**src/rtl/banco_pkg.sv**
```systemverilog
// Shared definitions for the parametrised register bank: sweep state encoding
// and the default sizing used when the bank is instantiated without overrides.
package banco_pkg;

    typedef enum logic {
        IDLE  = 1'b0,
        CLEAR = 1'b1
    } estado_t;

    localparam int DATA_W_DEF = 8;
    localparam int ADDR_W_DEF = 3;
    localparam int NREAD_DEF  = 2;

endpackage

```
**src/rtl/banco_porta_leitura.sv**
```systemverilog
// One combinational read port of the register bank.
// Selects a register out of the flattened storage, optionally forwards the
// write data of the current cycle (BANCO_BYPASS_EN) and forces register 0 to
// read as zero when the hardwired-zero option is on.
module banco_porta_leitura
    import banco_pkg::*;
#(
    parameter int DATA_W   = DATA_W_DEF,
    parameter int ADDR_W   = ADDR_W_DEF,
    parameter int ZERO_REG = 0
) (
    input  logic [(DATA_W << ADDR_W)-1:0] regs_flat,
    input  logic [ADDR_W-1:0]             rd_addr,
`ifdef BANCO_BYPASS_EN
    input  logic                          fwd_valid,
    input  logic [ADDR_W-1:0]             wr_addr,
    input  logic [DATA_W-1:0]             wr_data,
`endif
    output logic [DATA_W-1:0]             rd_data
);

    // Stored value, overridden by same-cycle write data, then zero-register mask
    always_comb begin
        rd_data = regs_flat[int'(rd_addr)*DATA_W +: DATA_W];
`ifdef BANCO_BYPASS_EN
        if (fwd_valid && (wr_addr == rd_addr)) begin
            rd_data = wr_data;
        end
`endif
        if ((ZERO_REG != 0) && (rd_addr == '0)) begin
            rd_data = '0;
        end
    end

endmodule

```
**src/rtl/banco_registradores_param.sv**
```systemverilog
// Parametrised register bank with a multi-cycle bulk-clear sweep.
// Holds the storage array, the write port, the sweep counter and the
// IDLE/CLEAR state machine; NREAD read ports are built from banco_porta_leitura.
// Optional feature macro: BANCO_BYPASS_EN (same-cycle write-to-read forwarding).
module banco_registradores_param
    import banco_pkg::*;
#(
    parameter int DATA_W   = DATA_W_DEF,
    parameter int ADDR_W   = ADDR_W_DEF,
    parameter int NREAD    = NREAD_DEF,
    parameter int ZERO_REG = 0
) (
    input  logic                    Clock,
    input  logic                    Reset_n,
    input  logic [NREAD*ADDR_W-1:0] RegLido,
    output logic [NREAD*DATA_W-1:0] Dado,
    input  logic [ADDR_W-1:0]       RegEscr,
    input  logic [DATA_W-1:0]       DadoEscr,
    input  logic                    RegWrite,
    input  logic                    Clear,
    output logic                    Busy
);

    localparam int DEPTH = 1 << ADDR_W;

    estado_t             estado_q, estado_d;
    logic [ADDR_W-1:0]   cont_q, cont_d;
    logic                busy_q, busy_d;
    logic [DATA_W-1:0]   mem_q [DEPTH];
    logic [DATA_W-1:0]   mem_d [DEPTH];
    logic                wr_ok;
    logic [DEPTH*DATA_W-1:0] regs_flat;

    // A write is taken only in IDLE, loses to Clear, and never touches a hardwired zero register
    assign wr_ok = (estado_q == IDLE) && RegWrite && !Clear &&
                   !((ZERO_REG != 0) && (RegEscr == '0));

    // Next state: start a sweep on Clear, otherwise write; during the sweep zero one register per edge
    always_comb begin
        mem_d    = mem_q;
        estado_d = estado_q;
        cont_d   = cont_q;
        busy_d   = busy_q;
        case (estado_q)
            IDLE: begin
                if (Clear) begin
                    estado_d = CLEAR;
                    cont_d   = '0;
                    busy_d   = 1'b1;
                end else if (wr_ok) begin
                    mem_d[RegEscr] = DadoEscr;
                end
            end
            CLEAR: begin
                mem_d[cont_q] = '0;
                cont_d        = cont_q + 1'b1;
                if (cont_q == ADDR_W'(DEPTH - 1)) begin
                    estado_d = IDLE;
                    busy_d   = 1'b0;
                end
            end
            default: begin
                estado_d = IDLE;
                busy_d   = 1'b0;
            end
        endcase
    end

    // State, counter, busy flag and storage registers; reset clears everything and abandons any sweep
    always_ff @(posedge Clock or negedge Reset_n) begin
        if (!Reset_n) begin
            estado_q <= IDLE;
            cont_q   <= '0;
            busy_q   <= 1'b0;
            for (int i = 0; i < DEPTH; i++) begin
                mem_q[i] <= '0;
            end
        end else begin
            estado_q <= estado_d;
            cont_q   <= cont_d;
            busy_q   <= busy_d;
            mem_q    <= mem_d;
        end
    end

    // Flatten the storage so every read port sees the whole bank on one vector
    always_comb begin
        for (int i = 0; i < DEPTH; i++) begin
            regs_flat[i*DATA_W +: DATA_W] = mem_q[i];
        end
    end

    assign Busy = busy_q;

    for (genvar k = 0; k < NREAD; k++) begin : g_porta
        banco_porta_leitura #(
            .DATA_W   (DATA_W),
            .ADDR_W   (ADDR_W),
            .ZERO_REG (ZERO_REG)
        ) u_porta (
            .regs_flat (regs_flat),
            .rd_addr   (RegLido[k*ADDR_W +: ADDR_W]),
`ifdef BANCO_BYPASS_EN
            .fwd_valid (wr_ok),
            .wr_addr   (RegEscr),
            .wr_data   (DadoEscr),
`endif
            .rd_data   (Dado[k*DATA_W +: DATA_W])
        );
    end

endmodule

```
**config.mk**
```make
export PLATFORM = ihp-sg13g2
export DESIGN_NAME = banco_registradores_param
export DESIGN_NICKNAME = d
export VERILOG_FILES = /design/src/rtl/banco_pkg.sv /design/src/rtl/banco_porta_leitura.sv /design/src/rtl/banco_registradores_param.sv
export SDC_FILE = /design/constraint.sdc
export NUM_CORES = 1
export LEC_CHECK = 0
export BUFFER_PORTS_ARGS = -buffer_cell sg13g2_buf_2
export CAP_MARGIN = 10
export CORE_UTILIZATION = 60
export CTS_CLUSTER_DIAMETER = 200
export DETAILED_ROUTE_END_ITERATION = 10
export GPL_TIMING_DRIVEN = 0
export PLACE_DENSITY = 0.82
export SLEW_MARGIN = 20
export SYNTH_ARGS = -nofsm -noshare
export SYNTH_HDL_FRONTEND = slang
export SYNTH_HIERARCHICAL = 1
export SYNTH_SLANG_ARGS = --single-unit
```
**constraint.sdc**
```tcl
create_clock -name Clock -period 1.25 [get_ports Clock]
set_input_delay 0.25 -clock Clock [delete_from_list [all_inputs] [get_ports Clock]]
set_output_delay 0.25 -clock Clock [all_outputs]
set_load 0.01 [all_outputs]
```
**ihp-sg13g2_excerpts/config.mk**
```make
# Some lines of ihp-sg13g2/config.mk
# The design's config.mk overrides what is set with ?=.
export DONT_USE_CELLS += \
sg13g2_lgcp_1 \
sg13g2_sighold \
sg13g2_slgcp_1 \
sg13g2_dfrbp_2
export CORE_MARGIN ?= 17.5
export PLACE_DENSITY ?= 0.65
export MIN_ROUTING_LAYER    ?= Metal2
export MAX_ROUTING_LAYER    ?= Metal5
```
**ihp-sg13g2_excerpts/tech.lef**
```lef
# Some lines of ihp-sg13g2/lef/sg13g2_tech.lef
LAYER Metal2
  TYPE ROUTING ;
  DIRECTION VERTICAL ;
  PITCH 0.48 ;
  WIDTH 0.20 ;
END Metal2
LAYER Metal3
  TYPE ROUTING ;
  DIRECTION HORIZONTAL ;
  PITCH 0.42 ;
  WIDTH 0.20 ;
END Metal3
LAYER Metal4
  TYPE ROUTING ;
  DIRECTION VERTICAL ;
  PITCH 0.48 ;
  WIDTH 0.20 ;
END Metal4
LAYER Metal5
  TYPE ROUTING ;
  DIRECTION HORIZONTAL ;
  PITCH 0.42 ;
  WIDTH 0.20 ;
END Metal5
# Some lines of ihp-sg13g2/lef/sg13g2_stdcell.lef
SITE CoreSite
  CLASS CORE ;
  SIZE 0.48 BY 3.78 ;
END CoreSite
```
**ihp-sg13g2_excerpts/setRC.tcl**
```tcl
# Some lines of ihp-sg13g2/setRC.tcl
# kohm/um and pF/um, for estimates until the routed wires are extracted.
set_layer_rc -layer Metal2 -resistance 2.53519E-03 -capacitance 1.69121E-04
set_layer_rc -layer Metal3 -resistance 1.54329E-03 -capacitance 1.82832E-04
set_layer_rc -layer Metal4 -resistance 6.31424E-04 -capacitance 1.66454E-04
set_layer_rc -layer Metal5 -resistance 6.84051E-04 -capacitance 8.57431E-05
set_wire_rc -signal -resistance 2.07259E-03 -capacitance 1.73072E-04
set_wire_rc -clock -resistance 2.48603E-03 -capacitance 1.44812E-04
```
**ihp-sg13g2_excerpts/cells.lib**
```liberty
/* Parts of the Liberty data used for synthesis and timing (excerpt, values as in the source). It
   holds, for a selection of cell families, the type with the most total area after synthesis of run
   1. It also covers part of the worst setup path after layout of run 1. Some of that path's arcs
   have their delay table, with only the index points near the path's slews and loads. Of an arc's
   conditions, only those that set its delay on the path are kept. Everything else is left out. */
/* ihp-sg13g2/lib/sg13g2_stdcell_typ_1p20V_25C.lib */
library (sg13g2_stdcell_typ_1p20V_25C) {
  delay_model : table_lookup;
  capacitive_load_unit (1,pf);
  leakage_power_unit : "1pW";
  time_unit : "1ns";
  voltage_unit : "1V";
  nom_temperature : 25;
  nom_voltage : 1.2;
  operating_conditions (sg13g2_stdcell_typ_1p20V_25C) {
    process : 1;
    temperature : 25;
    voltage : 1.2;
  }
  lu_table_template (TIMING_DELAY_7x7ds1) {
    variable_1 : input_net_transition;
    variable_2 : total_output_net_capacitance;
  }
  cell (sg13g2_a21oi_1) {
    area : 9.072;
    cell_leakage_power : 114.477;
    pin (Y) {
      direction : "output";
      function : "!((A1*A2)+B1)";
      max_capacitance : 0.3;
    }
    pin (A1) {
      direction : "input";
      capacitance : 0.00301392;
    }
    pin (A2) {
      direction : "input";
      capacitance : 0.00304949;
    }
    pin (B1) {
      direction : "input";
      capacitance : 0.00287829;
    }
  }
  cell (sg13g2_buf_16) {
    area : 45.36;
    pin (X) {
      direction : "output";
      function : "A";
      max_capacitance : 4.8;
      timing () {
        related_pin : "A";
        timing_sense : positive_unate;
        timing_type : combinational;
        cell_rise (TIMING_DELAY_7x7ds1) {
          index_1 ("0.0186, 0.0966, 0.174");
          index_2 ("0.001, 0.3744");
          values ( \
            "0.0559696, 0.129942", \
            "0.09361, 0.168776", \
            "0.118026, 0.195208" \
          );
        }
      }
    }
    pin (A) {
      direction : "input";
      capacitance : 0.0170499;
    }
  }
  cell (sg13g2_buf_2) {
    area : 9.072;
    pin (X) {
      direction : "output";
      function : "A";
      max_capacitance : 0.6;
      timing () {
        related_pin : "A";
        timing_sense : positive_unate;
        timing_type : combinational;
        cell_fall (TIMING_DELAY_7x7ds1) {
          index_1 ("0.0186, 0.0966, 0.174");
          index_2 ("0.001, 0.0468");
          values ( \
            "0.0610477, 0.122568", \
            "0.0973287, 0.160149", \
            "0.121182, 0.185907" \
          );
        }
      }
    }
    pin (A) {
      direction : "input";
      capacitance : 0.00261926;
    }
  }
  cell (sg13g2_buf_8) {
    area : 23.5872;
    pin (X) {
      direction : "output";
      function : "A";
      max_capacitance : 2.4;
      timing () {
        related_pin : "A";
        timing_sense : positive_unate;
        timing_type : combinational;
        cell_rise (TIMING_DELAY_7x7ds1) {
          index_1 ("0.0186, 0.0966");
          index_2 ("0.001, 0.1872");
          values ( \
            "0.0558704, 0.128711", \
            "0.0936785, 0.167695" \
          );
        }
      }
    }
    pin (A) {
      direction : "input";
      capacitance : 0.00856578;
    }
  }
  cell (sg13g2_dfrbpq_1) {
    area : 48.9888;
    cell_leakage_power : 510.516;
    pin (Q) {
      direction : "output";
      function : "IQ";
      max_capacitance : 0.3;
    }
    pin (CLK) {
      direction : "input";
      capacitance : 0.00276968;
    }
    pin (D) {
      direction : "input";
      capacitance : 0.00141962;
    }
    pin (RESET_B) {
      direction : "input";
      capacitance : 0.00508666;
    }
    ff (IQ,IQN) {
      clear : "RESET_B'";
      clocked_on : "CLK";
      next_state : "D";
    }
  }
  cell (sg13g2_mux2_1) {
    area : 18.144;
    cell_leakage_power : 246.339;
    pin (X) {
      direction : "output";
      function : "(!S*A0)+(S*A1)";
      max_capacitance : 0.3;
      timing () {
        related_pin : "A1";
        timing_sense : positive_unate;
        timing_type : combinational;
        cell_fall (TIMING_DELAY_7x7ds1) {
          index_1 ("0.0186, 0.0966");
          index_2 ("0.001, 0.0234");
          values ( \
            "0.0969935, 0.171768", \
            "0.128675, 0.204437" \
          );
        }
      }
    }
    pin (A0) {
      direction : "input";
      capacitance : 0.00278055;
    }
    pin (A1) {
      direction : "input";
      capacitance : 0.00288461;
    }
    pin (S) {
      direction : "input";
      capacitance : 0.00505031;
    }
  }
  cell (sg13g2_mux4_1) {
    area : 38.1024;
    pin (X) {
      direction : "output";
      function : "(A0*(!S0*!S1))+(A1*(S0*!S1))+(A2*(!S0*S1))+(A3*(S0*S1))";
      max_capacitance : 0.3;
      timing () {
        related_pin : "S0";
        timing_sense : negative_unate;
        timing_type : combinational;
        when : "(A2 * !A3 * S1)";
        cell_fall (TIMING_DELAY_7x7ds1) {
          index_1 ("0.0186, 0.0966, 0.174");
          index_2 ("0.001, 0.0234, 0.039");
          values ( \
            "0.194835, 0.275779, 0.316005", \
            "0.234428, 0.315231, 0.355565", \
            "0.259685, 0.3404, 0.380296" \
          );
        }
      }
    }
    pin (A0) {
      direction : "input";
      capacitance : 0.0027824;
    }
    pin (A1) {
      direction : "input";
      capacitance : 0.00275974;
    }
    pin (A2) {
      direction : "input";
      capacitance : 0.00278105;
    }
    pin (A3) {
      direction : "input";
      capacitance : 0.00284281;
    }
    pin (S0) {
      direction : "input";
      capacitance : 0.00824878;
    }
    pin (S1) {
      direction : "input";
      capacitance : 0.00501805;
    }
  }
}
```
# After elaboration in Yosys (flattened, before gate mapping)
# Cells that the tools add are included.
# W data, S select, Z words.
# word_totals
regBits	69
inputBits	21
output_inout_bits	17
wordCells	51
# classes
addsub	1
n_lt_le_gt_ge	4
eq_ne	5
shift	2
n_mux	16
n_bitwise	5
reduce_logical	7
# op_table
cell	n
$mux W64	2
$pmux W64 S2	1
$shiftx A64 B7 Y8	2
$and A64 B64 Y64	1
$bwmux W64	1
$not A64 Y64	1
$demux W8 S3	2
$mux W8	2
$ge A4 B4 Y1 const B	2
$lt A4 B1 Y1 const B	2
$not A3 Y4	2
$ne A2 B2 Y1 const B	3
$pmux W3 S2	1
$logic_and A1 B1 Y1	4
$mux W1	4
$pmux W1 S2	2
$reduce_and A2 Y1	2
$add A3 B1 Y3 const B	1
$eq A3 B3 Y1 const B	1
$mux W3	1
$ne A2 B1 Y1 const B	1
$logic_not A1 Y1	1
$not A1 Y1	1

# Depth between registers and ports, before layout
# Gate-level depths: netlist of run 1.
# depth
ltp_word	9
ltp_mapped	5
depth_no_buf	3

# By module
# The synthesis of run 1 kept the hierarchy.
# modules_own_cells
mod	instances	cells_per_inst	area_each_um2	seq_area_each_um2
banco_registradores_param	1	311	6069.1	3380.2
banco_porta_leitura	2	29	881.8	0.0

# Worst setup path before layout of run 1
# OpenSTA, ideal clock, no wires.
# synth_path
path_kind	input to output
startpoint	in RegLido[2]
endpoint	out Dado[0]
arrival_ns	0.740
required_time_ns	1.000
setup_slack_ns	0.260
cell_stages	4
n_path_buf	2
cell_sequence	buf_16 -> buf_16 -> mux4_1 -> mux2_1
# synth_via
elab_chain_len	1
# synth_rtl
item	line	rtl
from (decl)	banco_registradores_param.sv:15	input logic [NREAD*ADDR_W-1:0] RegLido,
$shiftx A64 B7 Y8	banco_porta_leitura.sv:24	rd_data = regs_flat[int'(rd_addr)*DATA_W +: DATA_W];
to (decl)	banco_registradores_param.sv:16	output logic [NREAD*DATA_W-1:0] Dado,
# No other way between the ends.

# Worst setup path after layout of run 1
# layout_path
startpoint	in RegLido[2]
endpoint	out Dado[4]
# Same word-level chain as after synthesis.

# Use of the excerpt's cells after synthesis of run 1
# synth_cells_by_type
cell_type	n	total_area_um2
dfrbpq_1	69	3380.2
mux2_1	80	1451.5
mux4_1	32	1219.3
a21oi_1	58	526.2
buf_16	4	181.4
buf_8	4	94.3
buf_2	8	72.6
other types (16)	114	907.2
total	369	7832.7

# Cell delays on the worst setup path of the routed design of run 1
# Loads are pin plus wire capacitance. Wire resistance can move a delay away from a plain table lookup.
# layout_path_start
path_kind	input to output
input_arrival_ns	0.2500
# layout_path_arcs
cell_type	pins	edges	wire_delay_in_ns	in_slew_ns	load_pF	cell_delay_ns	t_out_ns
buf_16	A to X	rise to rise	0.0002	0.0003	0.0982	0.0657	0.3159
buf_16	A to X	rise to rise	0.0002	0.0361	0.0421	0.0724	0.3884
buf_8	A to X	rise to rise	0.0006	0.0247	0.1179	0.1031	0.4922
mux4_1	S0 to X	rise to fall	0.0024	0.0705	0.0094	0.2516	0.7462
mux2_1	A1 to X	fall to fall	0.0002	0.0566	0.0102	0.1433	0.8896
buf_2	A to X	fall to fall	0.0002	0.0548	0.0137	0.0950	0.9847
# layout_capture
arrival_ns	0.9850
required_time_ns	1.0000
setup_slack_ns	0.0150

==> results.json, run 1 <==
{
  "htreeDepth": 4,
  "syn_nets": 390,
  "ys_warn_count": 5,
  "die_h_um": 149,
  "power_frac_seq": 0.511,
  "cts_tree": "done",
  "path_class": "in -> out",
  "routed_via_density": 6.84,
  "wire_per_inst_um": 35.1,
  "combPwrFrac": 0.267,
  "synth_flop_cell": "dfrbpq_1",
  "wirelength_um": 16400,
  "drc": 0,
  "ir_worst_vdd_v": 0.00635,
  "post-route-period-util": 0.988,
  "drive_above_1_share": 0.281,
  "antennaDiodeCount": 0,
  "synth_commonest_cells": "mux2_1 (80), dfrbpq_1 (69), inv_1 (60)",
  "max_slew_margin": 0.883,
  "syn_area_um2": 7830,
  "clock.fmax_mhz": 810,
  "gp_congestion": 0.486,
  "nets": 478,
  "clk_latency_ns": 0.34,
  "io_buffers": 31,
  "ant_nets": 0,
  "endpoint_kind": "primary output",
  "hold_viol": 0,
  "yosysMostFrequentCell": "mux2_1",
  "fin_crit_ns": 1.23,
  "grt_pass1_vias": 3223,
  "setup_viol_count_final": 0,
  "multi_input_area_um2": 3570,
  "use_metal2": 0.271,
  "clockRootBuffer": "buf_4",
  "synth.distinct_cells": 23,
  "hpwl_um": 11700,
  "dieArea_um2": 22300,
  "status": "complete, but fails checks",
  "use_metal3": 0.147,
  "ys_top_cells_by_area": "dfrbpq_1 (43%), mux2_1 (19%), mux4_1 (16%)",
  "cts_buffer_depth": 2,
  "top_usage_layer": "Metal2",
  "syn_inst": 369,
  "clock-sinks": 69,
  "path_max_fanout": 8,
  "antenna_found_initial": 0,
  "synth-seq-cells": 69,
  "initial_core_util": 0.628,
  "avgSynthCellArea_um2": 21.2,
  "coreArea_um2": 12500,
  "ys_seq_area_frac": 0.432,
  "cap_violations": 0,
  "synth_top_cell_by_area": "dfrbpq_1",
  "grt_pass1_wl_um": 24300,
  "p_int_mw": 5.42,
  "p_sw_mw": 1.81,
  "grt-ovfl-total": 0,
  "p_leak_nw": 290,
  "drv_slew": 0,
  "cts_buffers": 17,
  "clk_pin_slew_worst_paths_ns": 0.03,
  "cp.arrival_ns": 0.98,
  "drt-initial-drc-count": 256,
  "p_per_area_nw_per_um2": 804,
  "first_pass_iters": 4,
  "seqCellArea_um2": 3450,
  "rows": 29,
  "hp-class": "in -> reg",
  "nFillCells": 526,
  "rsz0062_at_grt": "yes",
  "cp_data_required_time_ns": 1.00,
  "post-place-cells": 424,
  "ios": 38,
  "nWellTaps": 0,
  "die_width_um": 149,
  "yosysTopAreaCellShare": 0.432,
  "vias": 3189,
  "cp-start-kind": "primary input",
  "layout.cells.non_filler": 466,
  "use_metal4": 0.00373,
  "drv_fanout": 1,
  "grt_usage": 0.102,
  "switching_share": 0.250,
  "worstMarginPinSlew_ns": 0.294,
  "p_clk_frac": 0.222,
  "violations": "fanout limit",
  "hold_ws_ns": 0.155,
  "grt_max_degree": 17,
  "skew_ns": 0.00464,
  "area_delta_synth_final_pct": 14.8
}
final timing paths:
check / start / to / slack [ns] / cells after the start
hold / removal: Clear / Busy / 0.15 / 3
setup reg to reg: cont_q[1] / mem_q[45] / 0.06 / 6
max in group asynchronous: Reset_n / mem_q[5] / 0.37 / 4
setup / recovery: RegLido[2] / Dado[4] / 0.02 / 6
hold reg to reg: Busy / Busy / 0.35 / 2
min in group asynchronous: Reset_n / mem_q[59] / 0.28 / 2
layer usage:
metal / wire (um) / share of wire
Metal2: 8390 / 0.51
Metal3: 6820 / 0.42
Metal4: 1170 / 0.071
Metal5: 0 / 0
cell families (layout without fill, tap and decap cells):
kind of cell	Yosys count	in the layout	synth area share
muxes	112	112	0.341
buffers and inverters	92	189	0.112
DFF	69	69	0.432
AOI/OAI and AO/OA	62	62	0.0725
and+or+nand+nor	32	32	0.0391
xor gates and xnor gates	2	2	0.00371
power by group through the flow:
stage | logic (mW) | clock network, mW | registers (mW)
2_1_floorplan | 1.23 | 0 | 3.64
3_3_place_gp | 1.67 | 0 | 3.67
3_5_place_dp | 1.83 | 0 | 3.69
4_1_cts | 1.86 | 1.62 | 3.66
5_1_grt | 2.09 | 1.73 | 3.72
6_report | 1.93 | 1.61 | 3.70
what timing repair did:
item                                    in CTS  in global routing
hold buffers                                 0                  0
setup buffers                                0                 14
resized for setup                           14                 44
pin swaps                                    0                  0
endpoints found under the hold margin        0                  0
endpoints found under the setup margin      20                 40
stage by stage:
step                area [um2]  power, mW  TNS (ns)  setup WS, ns   util
finish                    8990       7.23         0        0.0150  0.721
global route              8990       7.53    -0.206       -0.0406  0.721
CTS                       8810       7.15         0       0.00531  0.706
detailed placement        8290       5.52     -3.76        -0.346  0.665
global placement          8110       5.35     -3.51       -0.0731  0.651
floorplan                 7830       4.87         0         0.260      -
layout make-up:
cell class / count / share of cell area
buffer: 32 / 0.0614
clock buffer: 17 / 0.0436
clock inverter: 11 / 0.00666
inverter: 60 / 0.0363
multi-input combinational: 208 / 0.398
sequential: 69 / 0.384
timing repair buffer: 69 / 0.0706
sequential cells by signal, indices dropped and copies added (netlist names):
register  count
cont_q        3
mem_q        64
Busy          1
estado_q      1
cell usage in the layout, fill, tap and decap left out:
cell type | netlist | final
nand2b_1 | 1 | 1
dfrbpq_1 | 69 | 30
buf_8 | 4 | 24
a21o_1 | 1 | 1
buf_2 | 8 | 46
nor2_1 | 3 | 3
nand2_1 | 2 | 2
mux2_1 | 80 | 80
nor2b_2 | 4 | 4
o21ai_1 | 2 | 2
and2_1 | 10 | 10
dfrbpq_2 | 0 | 39
nand3_1 | 4 | 4
buf_4 | 12 | 13
inv_1 | 60 | 71
nor2_2 | 1 | 1
buf_1 | 4 | 31
nand4_1 | 5 | 5
mux4_1 | 32 | 32
xor2_1 | 2 | 2
a21oi_1 | 58 | 58
nor2b_1 | 2 | 2
buf_16 | 4 | 4
a22oi_1 | 1 | 1
critical path: stages:
cell and delay [ns]:
buf_16 0.07, buf_16 0.07, buf_8 0.10, mux4_1 0.25, mux2_1 0.14, buf_2 0.09
Note: power is estimated with default switching activity, not from simulation.
==> run 2, diff against run 1 <==
CORE_ASPECT_RATIO = 0.75   (was not set)
CTS_CLUSTER_DIAMETER = 30   (was 200)
clock period = 1.5 ns   (was 1.25 ns; I/O delays follow)
==> results.json, run 2 (synthesized netlist as in run 1, its figures left out) <==
{
  "status": "complete, but fails checks",
  "violations": "fanout limit",
  "grt_pass1_wl_um": 23300,
  "grt_pass1_vias": 3210,
  "max_slew_margin": 0.886,
  "cts_tree": "done",
  "ant_nets": 0,
  "p_leak_nw": 296,
  "clock.fmax_mhz": 702,
  "post-route-period-util": 0.949,
  "hpwl_um": 11500,
  "io_buffers": 31,
  "cp-start-kind": "primary input",
  "rows": 25,
  "setup_slack_ns": 0.0763,
  "place_ws_ns": -0.183,
  "drv_slew": 0,
  "grt_max_degree": 17,
  "wl_metal4_um": 650,
  "cts_buffers": 17,
  "hp-class": "in -> reg",
  "nets": 463,
  "wirelength_um": 15400,
  "place_area_um2": 8280,
  "critPathBufInv": 4,
  "slowest_stage": "mux4_1",
  "drc": 0,
  "largest_register_ffs": 64,
  "ios": 38,
  "cap_violations": 0,
  "holdBufCountCts": 0,
  "coreArea_um2": 12400,
  "drt-initial-drc-count": 182,
  "cp.arrival_ns": 1.12,
  "totalPowerFinal_mw": 5.95,
  "path_max_fanout": 8,
  "path_class": "in -> out",
  "fin_crit_ns": 1.42,
  "endpoint_kind": "primary output",
  "first_pass_iters": 4,
  "max_flop_register": "mem_q",
  "post-place-cells": 423,
  "crit_path_max_incr_delay_ns": 0.20,
  "hold_ws_ns": 0.209,
  "fin_setup_tns_ns": 0,
  "drv_fanout": 1,
  "clockRootBuffer": "buf_4",
  "wire_per_inst_um": 34.0,
  "die_width_um": 167,
  "die_h_um": 134,
  "hold_viol": 0,
  "layout.cells.non_filler": 451,
  "metal3_length_um": 7170,
  "nWellTaps": 0,
  "ir_worst_vdd_v": 0.00441,
  "p_per_area_nw_per_um2": 680,
  "cts_resized": 4,
  "crit_family": "buffers and inverters",
  "gp_congestion": 0.525,
  "clock-sinks": 69,
  "wirelength_metal2_um": 7520,
  "antenna_found_initial": 0,
  "clk_pin_slew_worst_paths_ns": 0.03,
  "dieArea_um2": 22400,
  "fin_util": 0.704,
  "finalInstanceArea_um2": 8750,
  "nFillCells": 536,
  "cts_buffer_depth": 2,
  "vias": 3088,
  "htreeDepth": 4,
  "drive_above_1_share": 0.188,
  "setup_viol_count_final": 0,
  "worstMarginPinSlew_ns": 0.286,
  "layout_common_cells": "mux2_1 (80), inv_1 (71), dfrbpq_1 (69)",
  "rsz0062_at_grt": "no",
  "postCtsSetupBuffers": 0,
  "area_delta_synth_final_pct": 11.7,
  "grt_usage": 0.0961,
  "routed_via_density": 6.85,
  "antennaDiodeCount": 0,
  "grt-ovfl-total": 0,
  "crit_chain": "buf_4 -> buf_4 -> buf_2 -> mux4_1 -> mux2_1 -> buf_2",
  "initial_core_util": 0.630,
  "clk_latency_ns": 0.34,
  "reg.largest.list": "mem_q: 64 flops, cont_q: 3 flops",
  "skew_ns": 0.00506,
  "final_common_cell": "mux2_1",
  "cp_data_required_time_ns": 1.20
}
-- run 2: cell types whose count changed in the layout (fill, tap and decap cells not counted) --
cell	delta
buf_1	-8
buf_8	-4
buf_2	-5
dfrbpq_2	-39
buf_4	+2
dfrbpq_1	+39
-- run 2: per-layer routing --
layer   vias to the layer above  track usage  share of wire
Metal3                       89        0.157           0.47
Metal1                     1545            -              -
Metal2                     1452        0.234           0.49
Metal4                        2      0.00210          0.042
Metal5                        -      0.00110         0.0014
-- run 2: path summary, 6_finish.rpt --
check | startpoint | to | slack [ns] | depth (start not counted)
min in group asynchronous | Reset_n | mem_q[55] | 0.35 | 2
setup / recovery | RegLido[4] | Dado[9] | 0.08 | 6
hold reg to reg | Busy | Busy | 0.38 | 3
hold / removal | Clear | Busy | 0.21 | 3
setup reg to reg | estado_q | mem_q[13] | 0.23 | 6
max in group asynchronous | Reset_n | cont_q[0] | 0.56 | 4
-- run 2: cell type report --
cell class / count / area (um2) / share of cell area
Multi-Input combinational cell: 208 / 3570 / 0.408
Clock buffer: 17 / 392 / 0.0448
Clock inverter: 11 / 59.9 / 0.00684
Buffer: 32 / 552 / 0.0630
Sequential cell: 69 / 3380 / 0.386
Inverter: 60 / 327 / 0.0373
Timing Repair Buffer: 54 / 466 / 0.0533
-- run 2: tightest hold or removal path, delay by kind of cell --
kind / cells / cell delay (ns)
buffers and inverters: 1 / 0.07
and+or+nand+nor: 1 / 0.04
AOI/OAI and AO/OA: 1 / 0.07
-- run 2: power by group --
group          switching, mW  internal (mW)  total (mW)
Sequential             0.150           2.90        3.05
Combinational          0.805          0.724        1.53
Clock                  0.543          0.826        1.37
==> run 3, diff against run 2 <==
CORE_UTILIZATION = 38   (was 60)
PLACE_DENSITY = not set   (was 0.82)
==> results.json, run 3 (synthesized netlist as in run 1, its figures left out) <==
{
  "status": "complete, but fails checks",
  "violations": "fanout limit",
  "hpwl_um": 12400,
  "cts_buffer_depth": 2,
  "drv_fanout": 1,
  "grt-ovfl-total": 0,
  "clk_latency_ns": 0.30,
  "post-route-period-util": 0.980,
  "min-delay-start": "Clear",
  "ir_worst_vdd_v": 0.00495,
  "grt_max_degree": 17,
  "ios": 38,
  "area_delta_synth_final_pct": 16.4,
  "switching_share": 0.241,
  "cp_data_required_time_ns": 1.20,
  "post-place-cells": 424,
  "vias": 2986,
  "setup_viol_count_final": 0,
  "final_common_cell": "mux2_1",
  "grt_pass1_wl_um": 24900,
  "p_sw_mw": 1.67,
  "hp-class": "in -> reg",
  "r2r_setup_slack_ns": 0.23,
  "totalPowerFinal_mw": 6.91,
  "rows": 32,
  "p_leak_nw": 742,
  "antennaDiodeCount": 0,
  "nWellTaps": 0,
  "p_per_area_nw_per_um2": 758,
  "worstMarginPinSlew_ns": 0.309,
  "drive_above_1_share": 0.188,
  "drc": 0,
  "hold_viol": 0,
  "r2r-end": "mem_q[13]",
  "layout_common_cells": "mux2_1 (80), inv_1 (71), dfrbpq_1 (69)",
  "holdBufCountCts": 0,
  "crit_path_max_incr_delay_ns": 0.18,
  "whs_path_depth": 3,
  "postCtsSetupBuffers": 0,
  "combPwrFrac": 0.227,
  "drt-initial-drc-count": 164,
  "cp.arrival_ns": 1.17,
  "reg.largest.list": "mem_q: 64 flops, cont_q: 3 flops",
  "timing.rr.start": "estado_q",
  "slowest_stage": "mux4_1",
  "dieArea_um2": 32000,
  "path_max_fanout": 8,
  "nFillCells": 1153,
  "max_flop_register": "mem_q",
  "clk_pin_slew_worst_paths_ns": 0.03,
  "first_pass_iters": 4,
  "grt_pass1_vias": 3304,
  "cts_buffers": 17,
  "nets": 464,
  "wire_per_inst_um": 36.2,
  "routed_via_density": 6.61,
  "grt_usage": 0.0710,
  "endpoint_kind": "primary output",
  "skew_ns": 0.00393,
  "largest_register_ffs": 64,
  "cp-start-kind": "primary input",
  "die_h_um": 159,
  "wirelength_um": 16400,
  "fin_crit_ns": 1.47,
  "rr_worst_depth": 6,
  "ant_nets": 0,
  "htreeDepth": 4,
  "cts_tree": "done",
  "cap_violations": 0,
  "power_frac_seq": 0.442,
  "coreArea_um2": 20000,
  "hold_end": "Busy",
  "rsz0062_at_grt": "no",
  "initial_core_util": 0.392,
  "drv_slew": 0,
  "path_class": "in -> out",
  "io_buffers": 31,
  "clock-sinks": 69,
  "hold_ws_ns": 0.238,
  "clock.fmax_mhz": 680,
  "clockRootBuffer": "buf_8",
  "die_width_um": 201,
  "layout.cells.non_filler": 452,
  "p_clk_frac": 0.331,
  "antenna_found_initial": 0,
  "crit_chain": "buf_4 -> buf_4 -> buf_2 -> mux4_1 -> mux2_1 -> buf_2",
  "gp_congestion": 0.479,
  "max_slew_margin": 0.877,
  "p_int_mw": 5.24
}
-- run 3: changes by cell type in the layout (fill, tap and decap cells not counted) --
cell | before | now
buf_16 | 4 | 20
buf_8 | 20 | 5
buf_1 | 23 | 24
buf_4 | 15 | 14
-- run 3: final cells by class --
type / instances / area [um2] / area share
inverters: 60 / 327 / 0.0358
multi-input cells: 208 / 3570 / 0.392
clock buffers: 17 / 749 / 0.0822
plain buffers: 32 / 552 / 0.0605
clock inverters: 11 / 59.9 / 0.00657
flip-flops and latches: 69 / 3380 / 0.371
repair buffers: 55 / 474 / 0.0520
-- run 3: worst max path at each step --
| stage | from | endpoint | slack, ns | cells after the start |
|---|---|---|---|---|
| 2_1_floorplan | RegLido[2] | Dado[0] | 0.41 | 4 |
| 3_3_place_gp | Reset_n | mem_q[2] | 0.08 | 1 |
| 3_5_place_dp | RegLido[2] | Dado[0] | -0.21 | 6 |
| 4_1_cts | RegLido[1] | Dado[0] | 0.05 | 6 |
| 5_1_grt | RegLido[1] | Dado[0] | 0.01 | 6 |
| 6_report | RegLido[1] | Dado[0] | 0.03 | 6 |
-- run 3: power groups by stage --
stage	Clock (mW)	Combinational, mW	Sequential, mW
5_1_grt	2.40	1.69	3.09
6_report	2.29	1.57	3.05
4_1_cts	2.31	1.55	3.06
2_1_floorplan	0	1.03	3.03
3_3_place_gp	0	1.44	3.07
3_5_place_dp	0	1.54	3.08
-- run 3: per-stage QoR --
stage / util / setup slack [ns] / area (um2) / TNS [ns]
3_3_place_gp: 0.406 / 0.0753 / 8110 / 0
2_1_floorplan: - / 0.410 / 7830 / 0
6_report: 0.456 / 0.0302 / 9120 / 0
4_1_cts: 0.456 / 0.0515 / 9120 / 0
5_1_grt: 0.456 / 0.0107 / 9120 / 0
3_5_place_dp: 0.415 / -0.207 / 8290 / -2.07
-- run 3: routing by layer --
layer   GRT usage  up-vias  wire length [um]
Metal1          -     1535                 -
Metal2      0.147     1402              7430
Metal3      0.137       49              8620
Metal4          0        0               302
Metal5          0        -                 0
-- run 3: worst max-delay path, delay by kind of cell --
| family | cells | cell delay (ns) |
|---|---|---|
| buffers and inverters | 4 | 0.51 |
| multiplexers | 2 | 0.35 |
-- run 3: what timing repair did --
item / 4_1_cts / 5_1_grt
resized for setup: 6 / 0
endpoints found under the hold margin: 0 / 0
setup endpoints to repair: 12 / 0
